`src/rtl/cmsdk_ahb_addr_trace.sv`:
```
// cmsdk_ahb_addr_trace
// Passive AHB-Lite address-phase tracer. Every accepted transfer (NONSEQ/SEQ
// with HREADY high) whose address lies inside [ADDR_LO, ADDR_HI] is pushed
// into a small register FIFO. A debug host drains the FIFO over a valid/ready
// stream. The tracer never drives the bus and never back-pressures it: a push
// into a full FIFO without a simultaneous pop is dropped and counted.
//
// Optional build macro: ARM_CMSDK_TRACE_TSTAMP_EN
//   defined   -> a free-running 16-bit cycle counter is stored with each record
//                and presented on trace_tstamp
//   undefined -> no counter, no timestamp storage, trace_tstamp = 16'h0000
module cmsdk_ahb_addr_trace #(
  parameter int          DEPTH_LOG2 = 4,
  parameter logic [31:0] ADDR_LO    = 32'h0000_0000,
  parameter logic [31:0] ADDR_HI    = 32'hFFFF_FFFF
) (
  input  logic                  HCLK,
  input  logic                  HRESETn,
  input  logic [31:0]           HADDR,
  input  logic [1:0]            HTRANS,
  input  logic                  HWRITE,
  input  logic [2:0]            HSIZE,
  input  logic                  HREADY,
  input  logic                  trace_en,
  input  logic                  trace_clear,
  output logic                  trace_valid,
  input  logic                  trace_ready,
  output logic [31:0]           trace_addr,
  output logic                  trace_write,
  output logic [2:0]            trace_size,
  output logic [15:0]           trace_tstamp,
  output logic [DEPTH_LOG2:0]   trace_count,
  output logic                  trace_overflow,
  output logic [15:0]           trace_drops
);

  localparam int                   DEPTH    = 1 << DEPTH_LOG2;
  localparam logic [DEPTH_LOG2-1:0] PTR_ONE = DEPTH_LOG2'(1);
  localparam logic [DEPTH_LOG2:0]   CNT_ONE  = (DEPTH_LOG2+1)'(1);
  localparam logic [DEPTH_LOG2:0]   CNT_FULL = (DEPTH_LOG2+1)'(DEPTH);

  logic [DEPTH_LOG2-1:0] r_wr_ptr;
  logic [DEPTH_LOG2-1:0] r_rd_ptr;
  logic [DEPTH_LOG2:0]   r_count;
  logic                  r_overflow;
  logic [15:0]           r_drops;

  logic [31:0] r_mem_addr  [DEPTH];
  logic        r_mem_write [DEPTH];
  logic [2:0]  r_mem_size  [DEPTH];

  logic [32:0] w_lo_diff;
  logic [32:0] w_hi_diff;
  logic        w_in_win;
  logic        w_cap;
  logic        w_empty;
  logic        w_full;
  logic        w_pop;
  logic        w_push;
  logic        w_drop;
  logic        w_unused;

  // Window test done as 33-bit borrows so the default full-range window
  // does not collapse into constant comparisons.
  assign w_lo_diff = {1'b0, HADDR} - {1'b0, ADDR_LO};
  assign w_hi_diff = {1'b0, ADDR_HI} - {1'b0, HADDR};
  assign w_in_win  = ~w_lo_diff[32] & ~w_hi_diff[32];

  // HTRANS[1] alone separates NONSEQ/SEQ from IDLE/BUSY.
  assign w_cap   = trace_en & HREADY & HTRANS[1] & w_in_win;
  assign w_empty = (r_count == '0);
  assign w_full  = (r_count == CNT_FULL);
  assign w_pop   = ~w_empty & trace_ready;
  // A pop in the same cycle frees a slot, so a full FIFO still accepts.
  assign w_push  = w_cap & (~w_full | w_pop);
  assign w_drop  = w_cap & w_full & ~w_pop;

  assign w_unused = ^{HTRANS[0], w_lo_diff[31:0], w_hi_diff[31:0]};

  // FIFO pointers, occupancy and drop status; clear overrides push/pop.
  always_ff @(posedge HCLK) begin
    if (!HRESETn || trace_clear) begin
      r_wr_ptr   <= '0;
      r_rd_ptr   <= '0;
      r_count    <= '0;
      r_overflow <= 1'b0;
      r_drops    <= '0;
    end else begin
      if (w_push) r_wr_ptr <= r_wr_ptr + PTR_ONE;
      if (w_pop)  r_rd_ptr <= r_rd_ptr + PTR_ONE;
      if (w_push && !w_pop) begin
        r_count <= r_count + CNT_ONE;
      end else if (!w_push && w_pop) begin
        r_count <= r_count - CNT_ONE;
      end
      if (w_drop) begin
        r_overflow <= 1'b1;
        if (r_drops != 16'hFFFF) r_drops <= r_drops + 16'd1;
      end
    end
  end

  // Record storage; data slots need no reset because occupancy guards them.
  always_ff @(posedge HCLK) begin
    if (w_push && !trace_clear) begin
      r_mem_addr[r_wr_ptr]  <= HADDR;
      r_mem_write[r_wr_ptr] <= HWRITE;
      r_mem_size[r_wr_ptr]  <= HSIZE;
    end
  end

`ifdef ARM_CMSDK_TRACE_TSTAMP_EN
  logic [15:0] r_tstamp;
  logic [15:0] r_mem_ts [DEPTH];

  // Free-running cycle counter; only reset clears it, not trace_clear.
  always_ff @(posedge HCLK) begin
    if (!HRESETn) begin
      r_tstamp <= '0;
    end else begin
      r_tstamp <= r_tstamp + 16'd1;
    end
  end

  // Timestamp slot written alongside the rest of the record.
  always_ff @(posedge HCLK) begin
    if (w_push && !trace_clear) begin
      r_mem_ts[r_wr_ptr] <= r_tstamp;
    end
  end

  assign trace_tstamp = w_empty ? 16'h0000 : r_mem_ts[r_rd_ptr];
`else
  assign trace_tstamp = 16'h0000;
`endif

  assign trace_valid    = ~w_empty;
  assign trace_addr     = w_empty ? 32'h0 : r_mem_addr[r_rd_ptr];
  assign trace_write    = w_empty ? 1'b0  : r_mem_write[r_rd_ptr];
  assign trace_size     = w_empty ? 3'b0  : r_mem_size[r_rd_ptr];
  assign trace_count    = r_count;
  assign trace_overflow = r_overflow;
  assign trace_drops    = r_drops;

endmodule

```
`config.mk`:
```
export PLATFORM = asap7
export DESIGN_NAME = cmsdk_ahb_addr_trace
export DESIGN_NICKNAME = d
export VERILOG_FILES = /design/src/rtl/cmsdk_ahb_addr_trace.sv
export SDC_FILE = /design/constraint.sdc
export NUM_CORES = 1
export LEC_CHECK = 0
export CAP_MARGIN = 20
export CORE_ASPECT_RATIO = 1.2
export CORE_MARGIN = 1.5
export CORE_UTILIZATION = 25
export CORNER = BC
export DETAILED_ROUTE_END_ITERATION = 8
export DONT_BUFFER_PORTS = 1
export GPL_ROUTABILITY_DRIVEN = 0
export PLACE_DENSITY = 0.44
export REMOVE_ABC_BUFFERS = 1
export SKIP_CTS_REPAIR_TIMING = 1
export SYNTH_ARGS = -nofsm -noshare
export SYNTH_HDL_FRONTEND = slang
export SYNTH_SLANG_ARGS = --single-unit
```
`constraint.sdc`:
```
# times in ps, capacitances in fF
create_clock -name HCLK -period 630 [get_ports HCLK]
set_input_delay 63 -clock HCLK [delete_from_list [all_inputs] [get_ports HCLK]]
set_output_delay 63 -clock HCLK [all_outputs]
set_load 2 [all_outputs]
```
Word level (Yosys, flattened, before mapping)
Memories as Yosys holds them, arrays and structs flattened. A register that Yosys moved wholly into a read port is not among the register bits.
Cells that the tools add are included.
{"block": "word_totals", "ramBits": 576, "in_bits": 44, "ff_bits": 30, "elab_cells": 52, "out_inout_bits": 75, "mem_count": 3}
{"memory": "r_mem_addr", "words": 16, "width": 32, "read_ports": 1, "rd_ports_with_merged_regs": 1, "wr": 1, "line": "48", "rtl": "logic [31:0] r_mem_addr [DEPTH];"}
{"memory": "r_mem_size", "words": 16, "width": 3, "read_ports": 1, "rd_ports_with_merged_regs": 1, "wr": 1, "line": "50", "rtl": "logic [2:0] r_mem_size [DEPTH];"}
{"memory": "r_mem_write", "words": 16, "width": 1, "read_ports": 1, "rd_ports_with_merged_regs": 1, "wr": 1, "line": "49", "rtl": "logic r_mem_write [DEPTH];"}
{"block": "op_classes", "reduce_logical": 11, "add_sub_neg": 6, "bitwise_logic": 12, "n_eq_ne": 2, "muxes": 13}
{"op": "32-bit by 32-bit subtractor with 33-bit output, first input constant", "n": 1}
{"op": "32-bit 2-to-1 mux", "n": 1}
{"op": "4-bit 2-to-1 mux", "n": 6}
{"op": "16-bit by 1-bit adder with 16-bit output, second input constant", "n": 1}
{"op": "16-bit != test, second input constant", "n": 1}
{"op": "5-bit 2-to-1 mux", "n": 2}
{"op": "4-bit by 1-bit adder with 4-bit output, second input constant", "n": 2}
{"op": "1-bit bitwise AND", "n": 7}
{"op": "5-bit by 1-bit adder with 5-bit output, second input constant", "n": 1}
{"op": "5-bit equality test, second input constant", "n": 1}
{"op": "5-bit zero test", "n": 1}
{"op": "5-bit by 1-bit subtractor with 5-bit output, second input constant", "n": 1}
{"op": "1-bit zero test", "n": 4}
{"op": "1-bit inverter", "n": 4}
{"op": "1-bit logical AND", "n": 3}
{"op": "1-bit 2-to-1 mux", "n": 3}
{"op": "3-bit 2-to-1 mux", "n": 1}
{"op": "2-bit AND reduction", "n": 1}
{"op": "2-bit nonzero test", "n": 1}
{"op": "1-bit logical OR", "n": 1}
{"op": "1-bit bitwise OR", "n": 1}

Longest topological paths before layout
{"block": "depth", "depth_word": 9, "ltp_mapped": 9, "mapped_depth_nobuf": 8}

Least setup slack after synthesis
OpenSTA, ideal clock, no wires.
{"block": "synth_path", "path_kind": "input port to flip-flop", "startpoint": "input HTRANS[1]", "endpoint": "register r_count[3], in the netlist trace_count[3]", "required_ps": 615.7, "setup_time_ps": 14.3, "stages": 9, "arrival_ps": 234.7, "slack_ps": 381.0, "path_cell_list": "NAND3x1 > AO21x2 > BUFx6f > NOR2x1 > MAJx2 > FAx1 > OA211x2 > OR3x1 > AOI21x1"}
{"block": "synth_via", "elab_chain_cells": 6}
{"item": "from (decl)", "line": "20", "rtl": "input logic [1:0] HTRANS,"}
{"item": "1-bit bitwise AND (*) (2 in a row)", "line": "70", "rtl": "assign w_cap = trace_en & HREADY & HTRANS[1] & w_in_win;"}
{"item": "1-bit bitwise AND (*)", "line": "75", "rtl": "assign w_push = w_cap & (~w_full | w_pop);"}
{"item": "1-bit zero test", "line": "93", "rtl": "end else if (!w_push && w_pop) begin"}
{"item": "1-bit logical AND", "line": "93"}
{"item": "2-bit nonzero test (no line)"}
{"item": "to (signal assigned)", "line": "92", "rtl": "r_count <= r_count + CNT_ONE;"}
{"item": "to (signal assigned)", "line": "94", "rtl": "r_count <= r_count - CNT_ONE;"}
{"item": "to (decl)", "line": "44", "rtl": "logic [DEPTH_LOG2:0] r_count;"}
Mark *: on every way between the ends. The rest lies on a longest branch, timed or not.
A chain may end at the register's enable or synchronous reset.

==> results.toml <==
[run]
maxCapViolations = 0

[timing]
fin_crit_ps = 458
finalSetupViolCount = 0
fmax_ghz = 2.18
rsz0062_at_grt = "no"
hold_ws_ps = 4.76
hold_violations = 0
min_period_over_period_pct = 72.7
slew_viol_final = 0
skew_ps = 7.42
tightestPinTransition_ps = 233
slew-limit-headroom_pct = 27.3
setup_ws_ps = 172
timing.setup.tns_ps = 0

[synthesis]
synth_area_um2 = 420
synthXorXnorAreaFrac_pct = 0.267
synth_adder_area_share_pct = 0.0799
synth.most_common_cell = "NAND2x1"
synth_compound_area_share_pct = 26.4
synth_seq_cells = 610
async_flop_share_pct = 0
synth_top_flop_cell = "DFFHQNx1"
netlist_top_cells_count = "834 x NAND2x1, 610 x DFFHQNx1, 321 x INVx1"
synth-simple-area-share_pct = 20.7
synth_comb_area_leader = "compound AO/OA/AOI/OAI gates"
syn_avg_cell_area_um2 = 0.130
synth_area_leaders = "DFFHQNx1 42%, NAND2x1 17%, OA211x2 8.3%"
yosysSeqAreaShare_pct = 42.4
ys_warn_count = 1
synth_cells = 3240
yosys.area.top_type = "DFFHQNx1"
post_synth_num_cell_types = 38
synth_top_area_share_pct = 42.4

[route]
drt_iter0_drc = 519
avgRoutedWirePerCell_um = 2.85
num_vias = 26300
drt_wl_total_um = 9880
viasPerCell = 7.58
first_pass_iters = 4
drc = 0
postRouteAntennaNets = 0

[worst_setup_path]
r2r-end = "r_mem_addr[15][17]"
endpoint_kind = "output pin"
crit_chain = "INVx3 > BUFx6f > OA211x2 > OA33x2 > AND3x1"
crit_cells = 5
crit_type = "flop to output pin"
cp_data_required_time_ps = 567
crit_fanout = 74
rrSetupSlack_ps = 282
critPathMaxStageDelay_ps = 80
rr_startpoint = "trace_count[2]"
cp.arrival_ps = 395
start_kind = "flop"
crit_slowest_cell = "DFFHQNx3"
crit_buf_inv = 2
cpLargestDelayFamily = "buffers and inverters"
ff2ff_path_depth = 6

[grt]
grt_util_all_layers_pct = 5.91
grt_pass1_vias = 23300
grt_pass1_wl_um = 14100
overflow = 0
grt_max_degree = 105

[cts]
cts_tree = "done"
cts_max_path_buffers = 3
insertion_delay_ps = 70
h-tree-depth = 2
path_clk_slew_ps = 16
cts-root-buf = "BUFx16f"
cts_made_buffers = 35
clock_sink_count = 610

[die]
rows = 165
start_util_pct = 25.2
die_area_mm2 = 0.00194
die_h_um = 47.9
core_mm2 = 0.00166
io-pin-count = 119
die_x_um = 40.4

[place]
pre_cts_ws_ps = 244
dp_hpwl_um = 5190
dpl_cell_area_um2 = 408
port_buffers = 0
placedCellCount = 3365

[power]
peakVddDrop_mv = 2.84
p_per_area_mw_per_mm2 = 7480
p_leak_nw = 307
totalPowerFinal_mw = 3.22

[cells_and_area]
n_antenna_cell = 0
fill_cells = 7343
drive_above_1_share_pct = 28.0
seq_area_um2 = 178
multiInputGateArea_um2 = 199
fin_area_um2 = 431
stdcell_count = 3473
syn_to_final_growth_pct = 2.57
post-route-util_pct = 25.9
fin_nets = 3079

[min_path]
hold-path-endpoint = "r_mem_addr[7][28]"
hp-class = "input pin to flop"
min_delay_path_depth = 1
min_from = "HADDR[28]"

[run_status]
run_status = "completed"
-- report_power, final --
group          switching [mW]  internal (mW)  total [mW]
clock network           0.578          0.831        1.41
registers              0.0395           1.52        1.56
logic                   0.112          0.138       0.251
total                   0.730           2.49        3.22
-- cells in the final DEF, fill, tap and decap left out, types with 4 or more instances in the layout --
master,Yosys,final
AND2x2,9,9
AND3x1,46,44
AND3x2,3,5
AND4x2,1,7
AO21x1,41,41
AOI21x1,5,5
BUFx12,0,8
BUFx16f,0,5
BUFx2,266,50
BUFx24,0,30
BUFx3,43,15
BUFx6f,11,18
DFFHQNx1,610,608
INVx1,321,320
INVx3,0,5
NAND2x1,834,834
NOR2x1,44,44
OA211x2,299,299
OA21x2,296,296
OA33x2,72,72
OAI21x1,265,265
OR2x2,4,4
OR3x1,14,12
OR4x1,11,5
OR4x2,2,8
TIELOx1,1,16
XNOR2x2,6,6
-- cell type report --
cell class	count	share of cell area, %
repair buffers	78	1.68
inverters	321	3.27
clock inverters	12	0.477
multi-input cells	1972	46.3
flip-flops and latches	610	41.3
well taps	413	2.80
tie cells	16	0.162
clock buffers	51	4.02
-- cell families (layout without fill, tap and decap cells) --
logic type | count (synthesis) | after routing
buffers and inverters | 657 | 462
DFF | 610 | 610
AOI/OAI and AO/OA | 980 | 980
other | 1 | 16
xor gates and xnor gates | 7 | 7
adders and majority gates | 2 | 2
and+or+nand+nor | 983 | 983
-- worst max-delay path by stage --
stage	slack [ps]	end	from
6_report	172	trace_addr[1]	flop
5_1_grt	147	trace_addr[1]	flop
4_1_cts	159	trace_addr[29]	flop
3_5_place_dp	244	trace_addr[29]	flop
3_3_place_gp	245	trace_addr[29]	flop
2_1_floorplan	-922	trace_addr[0]	flop
-- sequential cells by signal (all words and copies together), names as in the netlist, named ones only --
signal          cells
r_rd_ptr            4
trace_overflow      1
trace_count         5
trace_drops        16
r_wr_ptr            4
r_mem_addr        512
r_mem_write        16
r_mem_size         48
-- metal layers --
metal	GRT usage [%]	vias up	wire length [um]
M5	1.17	0	189
M3	11.6	710	4640
M1	-	10300	-
M6	0	0	0
M7	0	-	0
M2	14.3	15200	4560
M4	1.59	124	486
No activity file was read; power rests on OpenSTA's default activity.
